===== config.mk =====
export PLATFORM = asap7
export DESIGN_NAME = barrel_shift_sequencer_4_bit_flat
export DESIGN_NICKNAME = d
export VERILOG_FILES = /design/src/rtl/barrel_shift_sequencer_4_bit_if.sv /design/src/rtl/barrel_shift_sequencer_4_bit.sv /design/src/flat_wrapper.sv
export SDC_FILE = /design/constraint.sdc
export NUM_CORES = 1
export LEC_CHECK = 0
export ABC_AREA = 0
export BUFFER_PORTS_ARGS = -buffer_cell BUFx2_ASAP7_75t_R
export CAP_MARGIN = 20
export CORE_MARGIN = 3
export CORE_UTILIZATION = 53
export CORNER = TC
export CTS_CLUSTER_DIAMETER = 25
export DETAILED_ROUTE_END_ITERATION = 8
export MAX_ROUTING_LAYER = M5
export PLACE_DENSITY = 0.87
export SLEW_MARGIN = 20
export SYNTH_ARGS = -nofsm -noshare
export SYNTH_HDL_FRONTEND = slang
export SYNTH_SLANG_ARGS = --single-unit

===== constraint.sdc =====
# times in ps, capacitances in fF
create_clock -name Clock_In -period 300 [get_ports Clock_In]
set_input_delay 15 -clock Clock_In [delete_from_list [all_inputs] [get_ports Clock_In]]
set_output_delay 15 -clock Clock_In [all_outputs]
set_load 2 [all_outputs]

===== src/rtl/barrel_shift_sequencer_4_bit_if.sv =====
// Handshake and data bundle for the 4-bit barrel shift sequencer.
//
// Handshake rules (both sides):
//   Request side : a request transfers on the rising clock edge where
//                  Valid_In and Ready_Out are both 1. Request fields are
//                  only looked at on that edge.
//   Result side  : a result transfers on the rising clock edge where
//                  Valid_Out and Ready_In are both 1. Once Valid_Out rises,
//                  the result fields stay constant until that transfer.
// State_Dbg mirrors the sequencer FSM state (0 IDLE, 1 BUSY, 2 DONE).
`timescale 1ns/1ps
interface barrel_shift_sequencer_4_bit_if;
    logic       Valid_In;
    logic       Ready_Out;
    logic [2:0] Shift_Operation_In;
    logic [2:0] Shift_Amount_In;
    logic       Carry_In;
    logic [3:0] Data_In;
    logic       Valid_Out;
    logic       Ready_In;
    logic [3:0] Shifted_Data_Out;
    logic       Carry_Out;
    logic       Zero_Out;
    logic       Busy_Out;
    logic [1:0] State_Dbg;

    // Sequencer side
    modport slave (
        input  Valid_In,
        input  Shift_Operation_In,
        input  Shift_Amount_In,
        input  Carry_In,
        input  Data_In,
        input  Ready_In,
        output Ready_Out,
        output Valid_Out,
        output Shifted_Data_Out,
        output Carry_Out,
        output Zero_Out,
        output Busy_Out,
        output State_Dbg
    );

    // Requester / result consumer side
    modport master (
        output Valid_In,
        output Shift_Operation_In,
        output Shift_Amount_In,
        output Carry_In,
        output Data_In,
        output Ready_In,
        input  Ready_Out,
        input  Valid_Out,
        input  Shifted_Data_Out,
        input  Carry_Out,
        input  Zero_Out,
        input  Busy_Out,
        input  State_Dbg
    );
endinterface


===== src/rtl/barrel_shift_sequencer_4_bit.sv =====
// Multi-pass sequencer around a 4-bit barrel shifter whose length input is
// only 2 bits wide. A request of 0..7 bits is split into passes of at most
// MAX_PASS_BITS bits; the working {carry,data} is held in registers between
// passes and the final result is presented on a valid/ready output.
`timescale 1ns/1ps
module barrel_shift_sequencer_4_bit #(
    parameter int MAX_PASS_BITS = 3
) (
    input  logic                          Clock_In,
    input  logic                          Reset_In,
    barrel_shift_sequencer_4_bit_if.slave bus
);

    typedef enum logic [1:0] {
        ST_IDLE = 2'd0,
        ST_BUSY = 2'd1,
        ST_DONE = 2'd2
    } state_t;

    localparam logic [2:0] OP_LSL = 3'd0;
    localparam logic [2:0] OP_LSR = 3'd1;
    localparam logic [2:0] OP_ASL = 3'd2;
    localparam logic [2:0] OP_ASR = 3'd3;
    localparam logic [2:0] OP_ROL = 3'd4;
    localparam logic [2:0] OP_ROR = 3'd5;
    localparam logic [2:0] OP_RLC = 3'd6;
    localparam logic [2:0] OP_RRC = 3'd7;

    localparam logic [2:0] LP_MAX_PASS = 3'(MAX_PASS_BITS);

    // One pass of the shifter (enable permanently high). Returns {carry,data}.
    // Rotates read a window out of a doubled copy of the operand so that the
    // bits leaving one end reappear at the other. Only RLC/RRC touch carry;
    // every other op passes the (already cleared) carry through unchanged.
    function automatic logic [4:0] f_shift_pass(
        input logic [2:0] i_op,
        input logic       i_c,
        input logic [3:0] i_d,
        input logic [2:0] i_len
    );
        logic        [7:0] w_dd;
        logic        [9:0] w_cc;
        logic signed [3:0] w_sra;
        logic        [4:0] w_res;
        w_dd  = {i_d, i_d};
        w_cc  = {i_c, i_d, i_c, i_d};
        w_sra = $signed(i_d) >>> i_len;
        w_res = {i_c, i_d};
        case (i_op)
            OP_LSL, OP_ASL: w_res = {i_c, i_d << i_len};
            OP_LSR:         w_res = {i_c, i_d >> i_len};
            OP_ASR:         w_res = {i_c, w_sra};
            OP_ROL:         w_res = {i_c, w_dd[3'd7 - i_len -: 4]};
            OP_ROR:         w_res = {i_c, w_dd[3'd3 + i_len -: 4]};
            OP_RLC:         w_res = w_cc[4'd9 - 4'(i_len) -: 5];
            OP_RRC:         w_res = w_cc[4'd4 + 4'(i_len) -: 5];
            default:        w_res = {i_c, i_d};
        endcase
        return w_res;
    endfunction

    state_t     r_state;
    logic [2:0] r_op;
    logic [3:0] r_data;
    logic       r_carry;
    logic [2:0] r_rem;
    logic       r_ready;
    logic       r_valid;
    logic       r_busy;
    logic [3:0] r_out_data;
    logic       r_out_carry;
    logic       r_zero;

    logic [2:0] w_pass_len;
    logic [2:0] w_rem_next;
    logic [4:0] w_pass_res;
    logic       w_carry_op;

    // Pass length is the remaining amount clipped to the shifter's reach.
    assign w_pass_len = (r_rem > LP_MAX_PASS) ? LP_MAX_PASS : r_rem;
    assign w_rem_next = r_rem - w_pass_len;
    assign w_pass_res = f_shift_pass(r_op, r_carry, r_data, w_pass_len);
    assign w_carry_op = (bus.Shift_Operation_In == OP_RLC) ||
                        (bus.Shift_Operation_In == OP_RRC);

    // Sequencer FSM: accept in IDLE, one shifter pass per clock in BUSY,
    // hold the registered result in DONE until the consumer takes it.
    always_ff @(posedge Clock_In or posedge Reset_In) begin
        if (Reset_In) begin
            r_state     <= ST_IDLE;
            r_op        <= 3'd0;
            r_data      <= 4'd0;
            r_carry     <= 1'b0;
            r_rem       <= 3'd0;
            r_ready     <= 1'b1;
            r_valid     <= 1'b0;
            r_busy      <= 1'b0;
            r_out_data  <= 4'd0;
            r_out_carry <= 1'b0;
            r_zero      <= 1'b0;
        end else begin
            case (r_state)
                ST_IDLE: begin
                    if (bus.Valid_In) begin
                        r_op    <= bus.Shift_Operation_In;
                        r_data  <= bus.Data_In;
                        // Carry only participates in the through-carry rotates.
                        r_carry <= w_carry_op ? bus.Carry_In : 1'b0;
                        r_rem   <= bus.Shift_Amount_In;
                        r_ready <= 1'b0;
                        r_busy  <= 1'b1;
                        r_state <= ST_BUSY;
                    end
                end
                ST_BUSY: begin
                    // An amount of 0 still runs one zero-length pass here.
                    r_data  <= w_pass_res[3:0];
                    r_carry <= w_pass_res[4];
                    r_rem   <= w_rem_next;
                    if (w_rem_next == 3'd0) begin
                        r_out_data  <= w_pass_res[3:0];
                        r_out_carry <= w_pass_res[4];
                        r_zero      <= (w_pass_res[3:0] == 4'd0);
                        r_valid     <= 1'b1;
                        r_state     <= ST_DONE;
                    end
                end
                ST_DONE: begin
                    if (bus.Ready_In) begin
                        r_out_data  <= 4'd0;
                        r_out_carry <= 1'b0;
                        r_zero      <= 1'b0;
                        r_valid     <= 1'b0;
                        r_busy      <= 1'b0;
                        r_ready     <= 1'b1;
                        r_state     <= ST_IDLE;
                    end
                end
                default: begin
                    r_valid <= 1'b0;
                    r_busy  <= 1'b0;
                    r_ready <= 1'b1;
                    r_state <= ST_IDLE;
                end
            endcase
        end
    end

    assign bus.Ready_Out        = r_ready;
    assign bus.Valid_Out        = r_valid;
    assign bus.Shifted_Data_Out = r_out_data;
    assign bus.Carry_Out        = r_out_carry;
    assign bus.Zero_Out         = r_zero;
    assign bus.Busy_Out         = r_busy;
    assign bus.State_Dbg        = r_state;

endmodule


===== src/flat_wrapper.sv =====
// flat-port wrapper written by rule: the top's interface ports become plain ports
module barrel_shift_sequencer_4_bit_flat 
#(
    parameter int MAX_PASS_BITS = 3
)
  (Clock_In, Reset_In, bus_Valid_In, bus_Shift_Operation_In, bus_Shift_Amount_In, bus_Carry_In, bus_Data_In, bus_Ready_In, bus_Ready_Out, bus_Valid_Out, bus_Shifted_Data_Out, bus_Carry_Out, bus_Zero_Out, bus_Busy_Out, bus_State_Dbg);
  barrel_shift_sequencer_4_bit_if bus_i ();
  input  logic Clock_In;
  input  logic Reset_In;
  input wire logic [$bits(bus_i.Valid_In)-1:0] bus_Valid_In;
  input wire logic [$bits(bus_i.Shift_Operation_In)-1:0] bus_Shift_Operation_In;
  input wire logic [$bits(bus_i.Shift_Amount_In)-1:0] bus_Shift_Amount_In;
  input wire logic [$bits(bus_i.Carry_In)-1:0] bus_Carry_In;
  input wire logic [$bits(bus_i.Data_In)-1:0] bus_Data_In;
  input wire logic [$bits(bus_i.Ready_In)-1:0] bus_Ready_In;
  output wire logic [$bits(bus_i.Ready_Out)-1:0] bus_Ready_Out;
  output wire logic [$bits(bus_i.Valid_Out)-1:0] bus_Valid_Out;
  output wire logic [$bits(bus_i.Shifted_Data_Out)-1:0] bus_Shifted_Data_Out;
  output wire logic [$bits(bus_i.Carry_Out)-1:0] bus_Carry_Out;
  output wire logic [$bits(bus_i.Zero_Out)-1:0] bus_Zero_Out;
  output wire logic [$bits(bus_i.Busy_Out)-1:0] bus_Busy_Out;
  output wire logic [$bits(bus_i.State_Dbg)-1:0] bus_State_Dbg;
  assign bus_i.Valid_In = bus_Valid_In;
  assign bus_i.Shift_Operation_In = bus_Shift_Operation_In;
  assign bus_i.Shift_Amount_In = bus_Shift_Amount_In;
  assign bus_i.Carry_In = bus_Carry_In;
  assign bus_i.Data_In = bus_Data_In;
  assign bus_i.Ready_In = bus_Ready_In;
  assign bus_Ready_Out = bus_i.Ready_Out;
  assign bus_Valid_Out = bus_i.Valid_Out;
  assign bus_Shifted_Data_Out = bus_i.Shifted_Data_Out;
  assign bus_Carry_Out = bus_i.Carry_Out;
  assign bus_Zero_Out = bus_i.Zero_Out;
  assign bus_Busy_Out = bus_i.Busy_Out;
  assign bus_State_Dbg = bus_i.State_Dbg;
  barrel_shift_sequencer_4_bit #(.MAX_PASS_BITS(MAX_PASS_BITS)) u_core (.Clock_In(Clock_In), .Reset_In(Reset_In), .bus(bus_i));
endmodule

===== asap7_excerpts/config.mk =====
# From asap7/config.mk (excerpt)
# The design's config.mk overrides what is set with ?=.
export DONT_USE_CELLS          = *x1p*_ASAP7* *xp*_ASAP7*
export DONT_USE_CELLS          += SDF* ICG*
export IO_PLACER_H             ?= M4
export IO_PLACER_V             ?= M5
export PLACE_DENSITY ?= 0.60
export MIN_ROUTING_LAYER       ?= M2
export MIN_CLK_ROUTING_LAYER   ?= M4
export MAX_ROUTING_LAYER       ?= M7

===== asap7_excerpts/tech.lef =====
# From asap7/lef/asap7_tech_1x_201209.lef (excerpt)
LAYER M1
  TYPE ROUTING ;
  DIRECTION VERTICAL ;
  PITCH 0.036 ;
  WIDTH 0.018 ;
END M1
LAYER M2
  TYPE ROUTING ;
  DIRECTION HORIZONTAL ;
  WIDTH 0.018 ;
  PITCH 0.045 0.036 ;
END M2
LAYER M3
  TYPE ROUTING ;
  DIRECTION VERTICAL ;
  PITCH 0.036 ;
  WIDTH 0.018 ;
END M3
LAYER M4
  TYPE ROUTING ;
  DIRECTION HORIZONTAL ;
  PITCH 0.048 ;
  WIDTH 0.024 ;
END M4
LAYER M5
  TYPE ROUTING ;
  DIRECTION VERTICAL ;
  PITCH 0.048 ;
  WIDTH 0.024 ;
END M5
LAYER M6
  TYPE ROUTING ;
  DIRECTION HORIZONTAL ;
  PITCH 0.064 ;
  WIDTH 0.032 ;
END M6
LAYER M7
  TYPE ROUTING ;
  DIRECTION VERTICAL ;
  PITCH 0.064 ;
  WIDTH 0.032 ;
  TYPE ROUTING ;
  DIRECTION VERTICAL ;
END M7
# From asap7/lef/asap7sc7p5t_28_R_1x_220121a.lef (excerpt)
SITE asap7sc7p5t
  CLASS CORE ;
  SIZE 0.054 BY 0.270 ;
END asap7sc7p5t

===== asap7_excerpts/setRC.tcl =====
# From asap7/setRC.tcl (excerpt)
# Resistance in kohm and capacitance in fF, per um of wire. Final timing uses extracted values instead.
set_layer_rc -layer M2 -resistance 4.62311E-02 -capacitance 1.84542E-01
set_layer_rc -layer M3 -resistance 3.63251E-02 -capacitance 1.53955E-01
set_layer_rc -layer M4 -resistance 2.03083E-02 -capacitance 1.89434E-01
set_layer_rc -layer M5 -resistance 1.93005E-02 -capacitance 1.71593E-01
set_layer_rc -layer M6 -resistance 1.18619E-02 -capacitance 1.76146E-01
set_layer_rc -layer M7 -resistance 1.25311E-02 -capacitance 1.47030E-01
set_wire_rc -signal -resistance 3.23151E-02 -capacitance 1.73323E-01
set_wire_rc -clock -resistance 5.13971E-02 -capacitance 1.44549E-01

===== asap7_excerpts/cells.lib =====
/* Excerpt of the cell library that the flow read, with its values unchanged. Cells: for some kinds
   of gate, the type with the most instances after synthesis of run 1. Some cells of the worst setup
   path after layout of run 1 are included. Some of that path's arcs have their delay table, with
   only the index points near the path's slews and loads. Of an arc's conditions, only those that
   set its delay on the path are kept. The other tables are samples, cut to their first index
   points. All files have the units and conditions of the first. Everything else is left out. */
/* asap7/lib/NLDM/asap7sc7p5t_AO_RVT_TT_nldm_211120.lib.gz */
library (asap7sc7p5t_AO_RVT_TT_nldm_211120) {
  delay_model : table_lookup;
  capacitive_load_unit (1,ff);
  leakage_power_unit : "1pW";
  time_unit : "1ps";
  voltage_unit : "1V";
  nom_temperature : 25;
  nom_voltage : 0.7;
  operating_conditions (PVT_0P7V_25C) {
    process : 1;
    temperature : 25;
    voltage : 0.7;
  }
  lu_table_template (delay_template_7x7_x1) {
    variable_1 : input_net_transition;
    variable_2 : total_output_net_capacitance;
  }
  cell (AO21x1_ASAP7_75t_R) {
    area : 0.08748;
    leakage_power () {
      value : 121.333;
    }
    pin (Y) {
      direction : output;
      function : "(A1 * A2) + (B)";
      max_capacitance : 46.08;
    }
    pin (A1) {
      direction : input;
      capacitance : 0.556025;
      rise_capacitance : 0.556025;
      fall_capacitance : 0.547479;
    }
    pin (A2) {
      direction : input;
      capacitance : 0.57002;
      rise_capacitance : 0.57002;
      fall_capacitance : 0.56961;
    }
    pin (B) {
      direction : input;
      capacitance : 0.570737;
      rise_capacitance : 0.56451;
      fall_capacitance : 0.570737;
    }
  }
  cell (AO22x2_ASAP7_75t_R) {
    area : 0.1458;
    pin (Y) {
      direction : output;
      function : "(A1 * A2) + (B1 * B2)";
      max_capacitance : 92.16;
      timing () {
        related_pin : "B1";
        timing_sense : positive_unate;
        timing_type : combinational;
        when : "(!A1 * A2 * B2)";
        cell_rise (delay_template_7x7_x1) {
          index_1 ("10, 20, 40");
          index_2 ("1.44, 2.88");
          values ( \
            "22.4769, 26.2704", \
            "24.7333, 28.515", \
            "28.6439, 32.4983" \
          );
        }
      }
    }
    pin (A1) {
      direction : input;
      capacitance : 0.510194;
      rise_capacitance : 0.510194;
      fall_capacitance : 0.509148;
    }
    pin (A2) {
      direction : input;
      capacitance : 0.558678;
      rise_capacitance : 0.552116;
      fall_capacitance : 0.558678;
    }
    pin (B1) {
      direction : input;
      capacitance : 0.546109;
      rise_capacitance : 0.546109;
      fall_capacitance : 0.537744;
    }
    pin (B2) {
      direction : input;
      capacitance : 0.584891;
      rise_capacitance : 0.584861;
      fall_capacitance : 0.584891;
    }
  }
  cell (AO32x1_ASAP7_75t_R) {
    area : 0.11664;
    pin (Y) {
      direction : output;
      function : "(A1 * A2 * A3) + (B1 * B2)";
      max_capacitance : 46.08;
      timing () {
        related_pin : "A2";
        timing_sense : positive_unate;
        timing_type : combinational;
        when : "(A1 * A3 * B1 * !B2)";
        cell_fall (delay_template_7x7_x1) {
          index_1 ("10, 20");
          index_2 ("0.72, 1.44, 2.88");
          values ( \
            "29.265, 32.6726, 38.382", \
            "31.847, 35.2684, 40.9667" \
          );
        }
      }
    }
    pin (A1) {
      direction : input;
      capacitance : 0.502399;
      rise_capacitance : 0.498511;
      fall_capacitance : 0.502399;
    }
    pin (A2) {
      direction : input;
      capacitance : 0.416872;
      rise_capacitance : 0.416872;
      fall_capacitance : 0.413182;
    }
    pin (A3) {
      direction : input;
      capacitance : 0.465327;
      rise_capacitance : 0.465327;
      fall_capacitance : 0.461051;
    }
    pin (B1) {
      direction : input;
      capacitance : 0.443051;
      rise_capacitance : 0.443051;
      fall_capacitance : 0.443037;
    }
    pin (B2) {
      direction : input;
      capacitance : 0.401133;
      rise_capacitance : 0.401133;
      fall_capacitance : 0.395474;
    }
  }
}
/* asap7/lib/NLDM/asap7sc7p5t_INVBUF_RVT_TT_nldm_220122.lib.gz */
library (asap7sc7p5t_INVBUF_RVT_TT_nldm_211120) {
  lu_table_template (delay_template_7x7_x1) {
    variable_1 : input_net_transition;
    variable_2 : total_output_net_capacitance;
  }
  cell (BUFx6f_ASAP7_75t_R) {
    area : 0.1458;
    pin (Y) {
      direction : output;
      function : "A";
      max_capacitance : 184.32;
      timing () {
        related_pin : "A";
        timing_sense : positive_unate;
        timing_type : combinational;
        cell_fall (delay_template_7x7_x1) {
          index_1 ("20, 40");
          index_2 ("2.88, 5.76, 11.52, 23.04");
          values ( \
            "21.2604, 23.4789, 27.2467, 33.9522", \
            "27.2737, 29.6023, 33.501, 40.2615" \
          );
        }
      }
    }
    pin (A) {
      direction : input;
      capacitance : 1.20287;
      rise_capacitance : 1.20169;
      fall_capacitance : 1.20287;
    }
  }
  cell (INVx1_ASAP7_75t_R) {
    area : 0.04374;
    leakage_power () {
      value : 51.1588;
    }
    pin (Y) {
      direction : output;
      function : "!A";
      max_capacitance : 46.08;
    }
    pin (A) {
      direction : input;
      capacitance : 0.619928;
      rise_capacitance : 0.619928;
      fall_capacitance : 0.619647;
    }
  }
}
/* asap7/lib/NLDM/asap7sc7p5t_OA_RVT_TT_nldm_211120.lib.gz */
library (asap7sc7p5t_OA_RVT_TT_nldm_211120) {
  lu_table_template (delay_template_7x7_x1) {
    variable_1 : input_net_transition;
    variable_2 : total_output_net_capacitance;
  }
  cell (OA211x2_ASAP7_75t_R) {
    area : 0.11664;
    pin (Y) {
      direction : output;
      function : "(A1 * B * C) + (A2 * B * C)";
      max_capacitance : 92.16;
      timing () {
        related_pin : "B";
        timing_sense : positive_unate;
        timing_type : combinational;
        when : "(A1 * A2 * C)";
        cell_fall (delay_template_7x7_x1) {
          index_1 ("10, 20");
          index_2 ("1.44, 2.88");
          values ( \
            "36.8354, 40.8781", \
            "40.1358, 44.159" \
          );
        }
      }
    }
    pin (A1) {
      direction : input;
      capacitance : 0.488092;
      rise_capacitance : 0.483123;
      fall_capacitance : 0.488092;
    }
    pin (A2) {
      direction : input;
      capacitance : 0.516908;
      rise_capacitance : 0.516651;
      fall_capacitance : 0.516908;
    }
    pin (B) {
      direction : input;
      capacitance : 0.393812;
      rise_capacitance : 0.393812;
      fall_capacitance : 0.387549;
    }
    pin (C) {
      direction : input;
      capacitance : 0.404454;
      rise_capacitance : 0.404454;
      fall_capacitance : 0.395856;
    }
  }
}
/* asap7/lib/NLDM/asap7sc7p5t_SEQ_RVT_TT_nldm_220123.lib */
library (asap7sc7p5t_SEQ_RVT_TT_nldm_220123) {
  lu_table_template (delay_template_7x7) {
    variable_1 : input_net_transition;
    variable_2 : total_output_net_capacitance;
  }
  power_lut_template (passive_power_template_7x1) {
    variable_1 : input_transition_time;
  }
  cell (DFFASRHQNx1_ASAP7_75t_R) {
    area : 0.37908;
    leakage_power () {
      value : 288.555;
    }
    pin (QN) {
      direction : output;
      function : "IQN";
      max_capacitance : 46.08;
      timing () {
        related_pin : "CLK";
        timing_sense : non_unate;
        timing_type : rising_edge;
        cell_fall (delay_template_7x7) {
          index_1 ("10, 20, 40");
          index_2 ("0.72, 1.44");
          values ( \
            "54.0278, 59.8579", \
            "57.3852, 63.2169", \
            "63.0432, 68.8819" \
          );
        }
      }
    }
    pin (CLK) {
      direction : input;
      capacitance : 0.462899;
      rise_capacitance : 0.462899;
      fall_capacitance : 0.461096;
      internal_power () {
        when : "(!D * !RESETN * !SETN * !QN)";
        rise_power (passive_power_template_7x1) {
          index_1 ("5, 10, 20");
          values ( \
            "0.267014, 0.264108, 0.259228" \
          );
        }
      }
    }
    pin (D) {
      direction : input;
      capacitance : 0.561679;
      rise_capacitance : 0.561679;
      fall_capacitance : 0.558755;
    }
    pin (RESETN) {
      direction : input;
      capacitance : 0.73979;
      rise_capacitance : 0.73979;
      fall_capacitance : 0.737324;
    }
    pin (SETN) {
      direction : input;
      capacitance : 1.07945;
      rise_capacitance : 1.07724;
      fall_capacitance : 1.07945;
    }
    ff (IQN,IQNN) {
      clear : "!SETN";
      clocked_on : "CLK";
      next_state : "!D";
      preset : "!RESETN";
    }
  }
}
/* asap7/lib/NLDM/asap7sc7p5t_SIMPLE_RVT_TT_nldm_211120.lib.gz */
library (asap7sc7p5t_SIMPLE_RVT_TT_nldm_211120) {
  lu_table_template (delay_template_7x7_x1) {
    variable_1 : input_net_transition;
    variable_2 : total_output_net_capacitance;
  }
  power_lut_template (power_template_7x7_x1) {
    variable_1 : input_transition_time;
    variable_2 : total_output_net_capacitance;
  }
  cell (AND2x4_ASAP7_75t_R) {
    area : 0.1458;
    pin (Y) {
      direction : output;
      function : "(A * B)";
      max_capacitance : 184.32;
      timing () {
        related_pin : "A";
        timing_sense : positive_unate;
        timing_type : combinational;
        cell_fall (delay_template_7x7_x1) {
          index_1 ("20, 40");
          index_2 ("2.88, 5.76");
          values ( \
            "24.7494, 27.8549", \
            "31.4456, 34.5488" \
          );
        }
      }
    }
    pin (A) {
      direction : input;
      capacitance : 1.02282;
      rise_capacitance : 1.02282;
      fall_capacitance : 1.00014;
    }
    pin (B) {
      direction : input;
      capacitance : 0.986417;
      rise_capacitance : 0.98545;
      fall_capacitance : 0.986417;
    }
  }
  cell (AND3x1_ASAP7_75t_R) {
    area : 0.08748;
    leakage_power () {
      value : 100.76;
    }
    pin (Y) {
      direction : output;
      function : "(A * B * C)";
      max_capacitance : 46.08;
      internal_power () {
        related_pin : "C";
        rise_power (power_template_7x7_x1) {
          index_1 ("5, 10");
          index_2 ("0.72, 1.44, 2.88");
          values ( \
            "0.0961498, 0.100344, 0.104852", \
            "0.092988, 0.09699, 0.101525" \
          );
        }
      }
    }
    pin (A) {
      direction : input;
      capacitance : 0.589755;
      rise_capacitance : 0.589102;
      fall_capacitance : 0.589755;
    }
    pin (B) {
      direction : input;
      capacitance : 0.553015;
      rise_capacitance : 0.553015;
      fall_capacitance : 0.541101;
    }
    pin (C) {
      direction : input;
      capacitance : 0.55229;
      rise_capacitance : 0.55229;
      fall_capacitance : 0.539277;
    }
  }
  cell (NAND2x1_ASAP7_75t_R) {
    area : 0.08748;
    leakage_power () {
      value : 91.2355;
    }
    pin (Y) {
      direction : output;
      function : "(!A) + (!B)";
      max_capacitance : 46.08;
    }
    pin (A) {
      direction : input;
      capacitance : 0.990183;
      rise_capacitance : 0.990183;
      fall_capacitance : 0.953971;
    }
    pin (B) {
      direction : input;
      capacitance : 0.990331;
      rise_capacitance : 0.988843;
      fall_capacitance : 0.990331;
    }
  }
  cell (OR4x1_ASAP7_75t_R) {
    area : 0.10206;
    pin (Y) {
      direction : output;
      function : "(A) + (B) + (C) + (D)";
      max_capacitance : 46.08;
      timing () {
        related_pin : "C";
        timing_sense : positive_unate;
        timing_type : combinational;
        cell_fall (delay_template_7x7_x1) {
          index_1 ("10, 20");
          index_2 ("0.72, 1.44");
          values ( \
            "37.0221, 41.0928", \
            "39.0437, 43.1296" \
          );
        }
      }
    }
    pin (A) {
      direction : input;
      capacitance : 0.596175;
      rise_capacitance : 0.596175;
      fall_capacitance : 0.592498;
    }
    pin (B) {
      direction : input;
      capacitance : 0.551855;
      rise_capacitance : 0.541074;
      fall_capacitance : 0.551855;
    }
    pin (C) {
      direction : input;
      capacitance : 0.547777;
      rise_capacitance : 0.537029;
      fall_capacitance : 0.547777;
    }
    pin (D) {
      direction : input;
      capacitance : 0.567232;
      rise_capacitance : 0.554792;
      fall_capacitance : 0.567232;
    }
  }
}

Use of the excerpt's cells after synthesis of run 1

Cells by type:

| library cell                  | number | total area (sq um) |
|---|---|---|
| INVx1                         | 31     | 1.356 |
| DFFASRHQNx1                   | 22     | 8.340 |
| AND3x1                        | 18     | 1.575 |
| AO21x1                        | 18     | 1.575 |
| NAND2x1                       | 11     | 0.962 |
| AO32x1                        | 8      | 0.933 |
| OA211x2                       | 5      | 0.583 |
| BUFx6f                        | 4      | 0.583 |
| OR4x1                         | 3      | 0.306 |
| AO22x2                        | 1      | 0.146 |
| types not in the excerpt (25) | 98     | 11.008 |
| all cells                     | 219    | 27.367 |

Slew, load and delay along the final worst setup path of run 1

Extracted parasitics: loads include the wires, and delays are computed at the effective capacitance, not at the whole load.

Path type: register to register
Launch clock arrival: 48.8 ps

Arc by arc:

| library cell | timing arc | edges        | input wire delay (ps) | input slew (ps) | output load (fF) | cell delay (ps) | output arrival (ps) |
|---|---|---|---|---|---|---|---|
| DFFASRHQNx1  | CLK -> QN  | rise -> fall | 0.0                   | 37.2            | 1.43             | 67.9            | 116.7 |
| BUFx6f       | A -> Y     | fall -> fall | 0.1                   | 27.6            | 11.43            | 28.5            | 145.4 |
| AND2x4       | A -> Y     | fall -> fall | 2.0                   | 20.3            | 4.66             | 26.6            | 174.0 |
| OA211x2      | B -> Y     | fall -> fall | 0.3                   | 13.3            | 1.82             | 39.0            | 213.2 |
| AO32x1       | A2 -> Y    | fall -> fall | 0.1                   | 16.8            | 0.72             | 31.0            | 244.3 |
| OR4x1        | C -> Y     | fall -> fall | 0.0                   | 11.7            | 1.21             | 40.1            | 284.4 |
| AOI21x1      | B -> Y     | fall -> rise | 0.1                   | 17.5            | 1.77             | 18.4            | 302.9 |
| AND5x1       | C -> Y     | rise -> rise | 0.2                   | 23.5            | 0.69             | 42.0            | 345.2 |
| AO22x2       | B1 -> Y    | rise -> rise | 0.1                   | 16.5            | 0.61             | 21.7            | 367.0 |

Data arrival time: 367.0 ps
Data required time: 336.1 ps
Slack: -30.9 ps

==> results of run 1 <==
[cell usage after synthesis (5+ instances only)]
| cell type | number |
|---|---|
| NAND2x1 | 11 |
| NOR2x1 | 6 |
| AO21x1 | 18 |
| AO32x1 | 8 |
| OA21x2 | 10 |
| OA211x2 | 5 |
| AND2x2 | 7 |
| OR2x2 | 10 |
| BUFx2 | 5 |
| AOI21x1 | 8 |
| INVx1 | 31 |
| AND4x1 | 5 |
| AOI211x1 | 5 |
| BUFx3 | 5 |
| AO221x1 | 6 |
| OR3x1 | 6 |
| AND3x1 | 18 |
| DFFASRHQNx1 | 22 |
[state kept, by name, indices dropped and copies added, names as in the netlist]
register,count
u_core.bus.Carry_Out,1
u_core.bus.Busy_Out,1
u_core.bus.Ready_Out,1
u_core.r_data,4
u_core.bus.Valid_Out,1
u_core.bus.Zero_Out,1
u_core.bus.Shifted_Data_Out,4
u_core.r_carry,1
u_core.r_rem,3
u_core.bus.State_Dbg,2
u_core.r_op,3
[critical path, delay by kind of cell, from the launching register on]
family / cells / cell delay, ps
simple gates: 3 / 109
compound gates: 4 / 110
buf+inv: 1 / 29
flops: 1 / 68
[report_power, final]
group          switching (W)  internal [W]
registers          0.0000340      0.000135
logic               0.000406      0.000408
clock network      0.0000277     0.0000118
[logic make-up after synthesis]
group                  after synthesis
AO/OA/AOI/OAI                       73
XOR/XNOR                             1
buffers and inverters               48
flip-flops                          22
other                                1
AND/OR/NAND/NOR                     74
[what timing repair did]
action	in CTS	in global routing
gates resized for setup	5	4
gates cloned	0	1
pin swaps	1	5
setup endpoints to repair	9	9
setup buffers	2	3
hold buffers	11	1
hold endpoints to repair	6	1
[final cells by class]
class / instances / area [sq um] / area share (%)
tap: 50 / 1.46 / 4.03
sequential: 22 / 8.34 / 23.1
tie: 22 / 0.962 / 2.66
multi-input combinational: 149 / 16.4 / 45.3
clock buffer: 3 / 0.219 / 0.605
inverter: 33 / 1.50 / 4.15
clock inverter: 1 / 0.0729 / 0.202
timing repair buffer: 82 / 7.22 / 20.0
[layout by cell type (no fill, tap or decap), drive strengths merged, types with 2 or more instances in the layout]
master     count
BUF           85
INV           34
DFFASRHQN     22
TIEHI         22
AO21          18
AND3          18
NAND2         14
OR2           10
OA21          10
AO32           8
AOI21          8
AND2           7
NOR2           6
OR3            6
AO221          6
AOI211         5
AND4           5
OA211          5
AO22           5
NOR3           4
OR4            3
OAI21          3
AND5           2
[metrics by stage]
step                      util [%]  cells  cell area, sq um  hold slack (ps)
after detailed placement      70.7    340              34.0             41.5
after global routing          75.2    362              36.2             1.74
after floorplan                  -    240              28.7             22.9
after CTS                     73.9    357              35.5            0.147
after global placement        70.7    340              34.0             39.6
final                         75.2    362              36.2             2.47
[worst paths after layout]
kind / from / endpoint / slack (ps) / cells after the start
worst max-delay path: u_core.r_rem[2] / u_core.bus.Zero_Out / -31 / 8
worst min-delay path: bus_Shift_Amount_In[0] / u_core.r_rem[0] / 2 / 3
worst max register to register: u_core.r_rem[2] / u_core.bus.Zero_Out / -31 / 8
worst min register to register: u_core.bus.Shifted_Data_Out[0] / u_core.bus.Shifted_Data_Out[0] / 67 / 2
max in group asynchronous: Reset_In / u_core.bus.Ready_Out / 220 / 2
min in group asynchronous: Reset_In / u_core.bus.Valid_Out / 5 / 2
[metal layers]
layer  vias up  track usage (%)  share of wire [%]
M1         944                -                  -
M2        1362             9.30                 29
M3         246             10.3                 52
M4          29             2.24                 15
M5           0             1.05                2.7
M6           0                -                  0
M7           -                -                  0
==> impl_metrics.env, run 1 <==
export IMPL_status="finished, violations left"
export IMPL_violations="setup timing"
export IMPL_maxCapViolations=0
export IMPL_synthXorXnorAreaFrac_pct=0.586
export IMPL_setup_violations=7
export IMPL_clock_path_buffers=2
export IMPL_cts_root_buf="BUFx2"
export IMPL_num_vias=2581
export IMPL_clkLatencyLatePin_ps=50
export IMPL_initial_core_util_pct=56.9
export IMPL_slew_violations=0
export IMPL_synth_compound_area_share_pct=32.1
export IMPL_rows=25
export IMPL_vias_per_cell=7.13
export IMPL_yosys_area_top_type_share_pct=30.5
export IMPL_synth_fa_ha_area_share_pct=0
export IMPL_hold_class="in2reg"
export IMPL_yosysWarnings=1
export IMPL_netlist_area_sq_um=27.4
export IMPL_synthArstFlopShare_pct=100
export IMPL_worstPathCellList="BUFx6f > AND2x4 > OA211x2 > AO32x1 > OR4x1 > AOI21x1 > AND5x1 > AO22x2"
export IMPL_routed_wl_um=764
export IMPL_die_w_um=13.2
export IMPL_m3WireLength_um=399
export IMPL_cp_slowest_cell="DFFASRHQNx1"
export IMPL_yosys_area_share_simple_pct=25.8
export IMPL_area_growth_pct=32.2
export IMPL_synth_seq_area_share_pct=30.5
export IMPL_synth_comb_area_leader="compound AO/OA/AOI/OAI gates"
export IMPL_pwr_density_cell_nw_per_um2=28300
export IMPL_critical_path_max_stage_delay_ps=68
export IMPL_finalCritPeriodShare_pct=110
export IMPL_syn_avg_cell_area_sq_um=0.125
export IMPL_p_leak_nw=26.8
export IMPL_cts_tree="done"
export IMPL_slew_limit_headroom_pct=42.3
export IMPL_grt_util_all_layers_pct=6.17
export IMPL_die_area_sq_um=174
export IMPL_period_needed_ps=331
export IMPL_htreeDepth=1
export IMPL_drtIter0Drc=90
export IMPL_routedWlPerCell_um=2.11
export IMPL_critPathRequiredTime_ps=336
export IMPL_numCtsBuffers=3
export IMPL_route_m4_wl_um=117
export IMPL_place_ws_ps=-30.1
export IMPL_grt_setup_unrepaired="yes"
export IMPL_fmax_mhz=3020
export IMPL_ys_types=35
export IMPL_nets=328
export IMPL_ant_nets=0
export IMPL_cp_arrival_ps=367
export IMPL_io_buffer_count=25
export IMPL_hpwlAfterDp_um=551
export IMPL_core_area_sq_um=48.1
export IMPL_worst_pin_slew_ps=185
export IMPL_power_total_w=0.00102
export IMPL_start_kind="flip-flop"
export IMPL_cts_clk_slew_worst_paths_ps=37
export IMPL_worstSetupPathType="reg2reg"
export IMPL_synth_top_area_cell="DFFASRHQNx1"
export IMPL_ys_top_cells_by_area="DFFASRHQNx1, AND3x1, AO21x1"
export IMPL_grt_max_degree=23
export IMPL_crit_fanout=10
export IMPL_nFillCells=198
export IMPL_grt_pass1_vias=2275
export IMPL_grt_pass1_wl_um=1110
export IMPL_syn_inst=219
export IMPL_drt_m2_wl_um=225
export IMPL_die_y_um=13.2
export IMPL_vdd_drop_max_mv=5.57
export IMPL_hold_viol=0
export IMPL_cts_sinks=22
export IMPL_ys_ff_latch=22
export IMPL_synthFlopType="DFFASRHQNx1"
export IMPL_routabilityCongestion=0.675
export IMPL_drtPass1Iterations=6
export IMPL_skew_ps=5.25
export IMPL_io_pins=26
export IMPL_overflow=0
export IMPL_drive_gt1_share_pct=42.9
export IMPL_drc_errors=0
export IMPL_antenna_cells=0
export IMPL_end_kind="flip-flop"
export IMPL_setup_ws_ps=-30.9
export IMPL_tns_ps=-127
Note: power is estimated with default switching activity, not from simulation.
==> run 2: changes to the inputs <==
--- a/config.mk
+++ b/config.mk
@@ -11,3 +11,3 @@
 export CORE_MARGIN = 3
-export CORE_UTILIZATION = 53
+export CORE_UTILIZATION = 38
 export CORNER = TC
@@ -16,3 +16,3 @@
 export MAX_ROUTING_LAYER = M5
-export PLACE_DENSITY = 0.87
+export PLACE_DENSITY = 0.69
 export SLEW_MARGIN = 20
==> constraint.sdc (replaced) <==
# times in ps, capacitances in fF
create_clock -name Clock_In -period 300 [get_ports Clock_In]
set_input_delay 0 -clock Clock_In [delete_from_list [all_inputs] [get_ports Clock_In]]
set_output_delay 0 -clock Clock_In [all_outputs]
set_load 2 [all_outputs]
==> run 2 against run 1 <==
Compared with the run above: via count fell by 5.8%; die area rose by 21%; the run still ends with setup timing unresolved; hold slack got worse by 0.30 ps; critical endpoint unchanged; utilization fell by 22 points; count of clock-buffer cells in the layout did not move; routed wire length fell by 11%; first-iteration DRC count rose by 54%; clock skew rose by 0.65 ps; clock power barely moved; largest cell class unchanged; power fell by 2.5%; sequential power fell by 2%.
==> impl_metrics.env, run 2 (synthesized netlist as in run 1, its figures left out) <==
export IMPL_status="finished, violations left"
export IMPL_violations="setup timing"
export IMPL_hold_viol=0
export IMPL_clkLatencyLatePin_ps=50
export IMPL_drive_gt1_share_pct=44.2
export IMPL_most_common_layout_cells="BUFx2, BUFx3, INVx1, DFFASRHQNx1, TIEHIx1"
export IMPL_nets=335
export IMPL_vdd_drop_max_mv=6.03
export IMPL_worstPathCellList="BUFx6f > NAND2x2 > BUFx6f > AOI21x1 > AO22x1 > AOI211x1 > AND3x2 > AND5x1 > AO22x2"
export IMPL_cp_slowest_cell="DFFASRHQNx1"
export IMPL_drtPass1Iterations=4
export IMPL_grt_util_all_layers_pct=5.14
export IMPL_num_vias=2432
export IMPL_routabilityCongestion=0.662
export IMPL_slew_violations=0
export IMPL_hpwlAfterDp_um=564
export IMPL_overflow=0
export IMPL_period_needed_ps=322
export IMPL_rows=30
export IMPL_fin_area_sq_um=36.5
export IMPL_cts_tree="done"
export IMPL_worstSetupPathType="reg2reg"
export IMPL_routed_wl_um=682
export IMPL_layout_commonest_cell="BUFx2"
export IMPL_start_kind="flip-flop"
export IMPL_io_buffer_count=25
export IMPL_vias_per_cell=6.42
export IMPL_setup_ws_ps=-22.5
export IMPL_crit_path_frequent_cell="BUFx6f"
export IMPL_nFillCells=352
export IMPL_grt_setup_unrepaired="yes"
export IMPL_antenna_cells=0
export IMPL_dp_cells=352
export IMPL_cts_clk_slew_worst_paths_ps=37
export IMPL_numCtsBuffers=3
export IMPL_routedWlPerCell_um=1.80
export IMPL_clock_path_buffers=2
export IMPL_fmax_mhz=3100
export IMPL_hold_class="in2reg"
export IMPL_grt_max_degree=23
export IMPL_finalCritPeriodShare_pct=107
export IMPL_cts_root_buf="BUFx2"
export IMPL_cts_sinks=22
export IMPL_io_pins=26
export IMPL_pwr_density_cell_nw_per_um2=27300
export IMPL_slew_limit_headroom_pct=41.1
export IMPL_setup_violations=6
export IMPL_skew_ps=5.91
export IMPL_area_growth_pct=33.5
export IMPL_die_y_um=14.5
export IMPL_die_w_um=14.5
export IMPL_drtIter0Drc=139
export IMPL_placed_cell_area_sq_um=34.4
export IMPL_power_total_w=0.000997
export IMPL_critPathRequiredTime_ps=336
export IMPL_grt_pass1_wl_um=1100
export IMPL_cp_arrival_ps=358
export IMPL_initial_core_util_pct=40.1
export IMPL_die_area_sq_um=210
export IMPL_tns_ps=-72.4
export IMPL_ant_nets=0
export IMPL_end_kind="flip-flop"
export IMPL_htreeDepth=1
export IMPL_critical_path_max_stage_delay_ps=66
export IMPL_maxCapViolations=0
export IMPL_fin_cells=379
export IMPL_worst_pin_slew_ps=189
export IMPL_core_area_sq_um=68.2
export IMPL_drc_errors=0
export IMPL_p_leak_nw=26.3
export IMPL_grt_pass1_vias=2232
export IMPL_crit_fanout=18
-- run 2: cell types whose count changed in the layout (fill, tap and decap cells not counted), moves of 2 or more --
cell / previous run / this run
BUFx2: 40 / 50
BUFx3: 37 / 39
BUFx6f: 7 / 4
INVx1: 29 / 31
INVx2: 4 / 2
-- run 2: final timing paths --
path | depth (start not counted) | to | start | slack (ps)
setup / recovery | 9 | u_core.bus.Zero_Out | u_core.r_rem[0] | -22
setup reg to reg | 9 | u_core.bus.Zero_Out | u_core.r_rem[0] | -22
hold reg to reg | 2 | u_core.bus.Carry_Out | u_core.bus.Carry_Out | 66
min in group asynchronous | 3 | u_core.bus.Busy_Out | Reset_In | 5
hold / removal | 4 | u_core.r_data[1] | bus_Data_In[1] | 2
max in group asynchronous | 3 | u_core.bus.Ready_Out | Reset_In | 219
-- run 2: per-layer routing --
layer | track usage (%) | wire (um)
M2 | 8.48 | 242
M3 | 8.09 | 343
M6 | - | 0
M5 | 0.512 | 6
M4 | 1.94 | 90
M7 | - | 0
-- run 2: stage by stage --
stage | utilization [%] | hold WS [ps] | setup slack, ps
after floorplan | - | 7.90 | -8.88
after global placement | 50.5 | 24.8 | -22.0
after detailed placement | 50.5 | 25.0 | -26.0
after CTS | 53.4 | 0.0154 | -22.8
after global routing | 53.5 | 0.347 | -28.6
final | 53.5 | 2.16 | -22.5
-- run 2: final cells by class --
class	count	area, sq um	share of cell area, %
Clock buffer	3	0.219	0.599
Clock inverter	1	0.0729	0.200
Inverter	33	1.47	4.03
Multi-Input combinational cell	148	16.3	44.6
Sequential cell	22	8.34	22.8
Tap cell	60	1.75	4.79
Tie cell	22	0.962	2.63
Timing Repair Buffer	90	7.42	20.3
-- run 2: report_power, final --
part           switching (W)  internal, W  total [W]
registers          0.0000293     0.000135   0.000165
clock network      0.0000277    0.0000118  0.0000395
logic               0.000391     0.000402   0.000793
total               0.000448     0.000550   0.000997
-- run 2: what timing repair did --
action / in CTS / in global routing
resized for setup: 4 / 0
pin swaps: 4 / 1
hold buffers: 21 / 1
hold endpoints to repair: 35 / 1
endpoints found under the setup margin: 9 / 8
setup buffers: 1 / 0
-- run 2: critical path: cells and delay by family, from the launching register on --
| family | cells | cell delay (ps) |
|---|---|---|
| AO/OA/AOI/OAI | 4 | 78 |
| buffers and inverters | 2 | 56 |
| flip-flops | 1 | 66 |
| AND/OR/NAND/NOR | 3 | 106 |
==> run 3: changes to the inputs <==
CORE_MARGIN = 1   (was 3)
GPL_TIMING_DRIVEN = 0   (was default)
==> run 3 against run 2 <==
Compared with the run above: die area is 48% lower; register-to-register slack worse by 7 ps; hold slack worse by 0.78 ps; the flow still finishes with violations (setup timing).
==> impl_metrics.env, run 3 (synthesized netlist as in run 1, its figures left out) <==
export IMPL_setup_violations=8
export IMPL_crit_fanout=7
export IMPL_num_vias=2392
export IMPL_critical_path_max_stage_delay_ps=76
export IMPL_violations="setup timing"
export IMPL_worstSetupPathType="reg2reg"
export IMPL_die_area_sq_um=110
export IMPL_io_buffer_count=25
export IMPL_status="finished, violations left"
export IMPL_cp_arrival_ps=365
export IMPL_clkLatencyLatePin_ps=50
export IMPL_grt_max_degree=23
export IMPL_drc_errors=0
export IMPL_area_growth_pct=31.3
export IMPL_drt_m2_wl_um=256
export IMPL_critPathRequiredTime_ps=336
export IMPL_fmax_mhz=3040
export IMPL_rr_endpoint="u_core.bus.Zero_Out"
export IMPL_p_leak_nw=25.7
export IMPL_grt_util_all_layers_pct=9.16
export IMPL_pwr_density_cell_nw_per_um2=27300
export IMPL_grt_setup_unrepaired="yes"
export IMPL_setup_ws_ps=-29.1
export IMPL_most_common_layout_cells="BUFx2, INVx1, DFFASRHQNx1, TIEHIx1, AO21x1"
export IMPL_drive_gt1_share_pct=42.2
export IMPL_fin_cells=368
export IMPL_slew_limit_headroom_pct=40.3
export IMPL_tns_ps=-115
export IMPL_r2r_cells=9
export IMPL_initial_core_util_pct=38.8
export IMPL_cts_tree="done"
export IMPL_drtPass1Iterations=4
export IMPL_end_kind="flip-flop"
export IMPL_drtIter0Drc=51
export IMPL_m3WireLength_um=328
export IMPL_slew_violations=0
export IMPL_reg2reg_from="u_core.r_rem[0]"
export IMPL_routabilityCongestion=0.611
export IMPL_start_kind="flip-flop"
export IMPL_cts_root_buf="BUFx2"
export IMPL_worstPathCellList="BUFx6f > NAND2x2 > BUFx6f > AOI21x1 > AO32x1 > AOI211x1 > AND3x2 > AND5x1 > AO22x2"
export IMPL_r2r_slack_ps=-29
export IMPL_hpwlAfterDp_um=466
export IMPL_antenna_cells=0
export IMPL_routedWlPerCell_um=1.71
export IMPL_nets=322
export IMPL_hold_viol=0
export IMPL_finalCritPeriodShare_pct=110
export IMPL_cts_sinks=22
export IMPL_routed_wl_um=631
export IMPL_grt_pass1_wl_um=1010
export IMPL_skew_ps=5.94
export IMPL_vias_per_cell=6.50
export IMPL_ant_nets=0
export IMPL_die_y_um=10.5
export IMPL_numCtsBuffers=3
export IMPL_crit_start="u_core.r_rem[0]"
export IMPL_htreeDepth=1
export IMPL_hold_class="in2reg"
export IMPL_crit_path_frequent_cell="BUFx6f"
export IMPL_route_m4_wl_um=38
export IMPL_core_area_sq_um=70.5
export IMPL_rows=31
export IMPL_cts_clk_slew_worst_paths_ps=38
export IMPL_layout_commonest_cell="BUFx2"
export IMPL_overflow=0
export IMPL_cp_endpoint="u_core.bus.Zero_Out"
export IMPL_dp_cells=327
export IMPL_worst_pin_slew_ps=191
export IMPL_place_ws_ps=-28.8
export IMPL_vdd_drop_max_mv=5.29
export IMPL_grt_pass1_vias=2187
export IMPL_io_pins=26
export IMPL_cp_slowest_cell="DFFASRHQNx1"
export IMPL_clock_path_buffers=2
export IMPL_period_needed_ps=329
export IMPL_die_w_um=10.5
export IMPL_maxCapViolations=0
## run 3: how the worst min path moves through the flow
stage | endpoint | cells past startpoint | start
finish | u_core.r_data[1] | 4 | bus_Data_In[1]
global route | u_core.r_data[1] | 4 | bus_Data_In[1]
CTS | u_core.r_data[1] | 4 | bus_Data_In[1]
detailed placement | u_core.r_rem[1] | 2 | bus_Shift_Amount_In[1]
global placement | u_core.r_rem[1] | 2 | bus_Shift_Amount_In[1]
floorplan | u_core.r_rem[1] | 1 | bus_Shift_Amount_In[1]
## run 3: stage by stage
step / cell area (sq um) / total power, W / hold WS, ps / util (%)
final: 35.9 / 0.000983 / 1.39 / 51.0
after global routing: 35.9 / 0.00102 / 1.67 / 51.0
after CTS: 35.7 / 0.000963 / 0.882 / 50.6
after detailed placement: 32.3 / 0.000839 / 25.0 / 45.8
after global placement: 32.3 / 0.000837 / 25.3 / 45.8
after floorplan: 28.7 / 0.000747 / 7.90 / -
## run 3: report_power, final
| part | switching (W) | total [W] | internal [W] |
|---|---|---|---|
| Clock | 0.0000281 | 0.0000399 | 0.0000118 |
| Combinational | 0.000396 | 0.000779 | 0.000384 |
| Sequential | 0.0000279 | 0.000163 | 0.000135 |
## run 3: routing by layer
| metal | GRT usage [%] | up-vias | part of all wire [%] |
|---|---|---|---|
| M2 | 16.0 | 1328 | 41 |
| M6 | - | 0 | 0 |
| M3 | 15.1 | 116 | 52 |
| M1 | - | 931 | - |
| M5 | 1.26 | 0 | 1.3 |
| M4 | 1.47 | 17 | 6.0 |
| M7 | - | - | 0 |
## run 3: worst max-delay path: cells and delay by family, from the launching register on
family | cells | cell delay (ps)
and+or+nand+nor | 3 | 96
AOI/OAI and AO/OA | 4 | 87
buffers and inverters | 2 | 55
DFF | 1 | 76
## run 3: layout make-up
class / instances / area [sq um]
fillers: 348 / 34.6
flip-flops and latches: 22 / 8.34
clock inverters: 1 / 0.0729
repair buffers: 62 / 4.90
clock buffers: 3 / 0.219
well taps: 62 / 1.81
inverters: 33 / 1.50
multi-input cells: 148 / 16.3
plain buffers: 15 / 1.81
tie cells: 22 / 0.962
## run 3: what timing repair did
item | 4_1_cts | 5_1_grt
pin swaps | 9 | 7
gates cloned | 2 | 0
endpoints found under the hold margin | 35 | 0
resized for setup | 9 | 1
setup buffers | 11 | 3
hold buffers | 21 | 0
setup endpoints to repair | 8 | 10
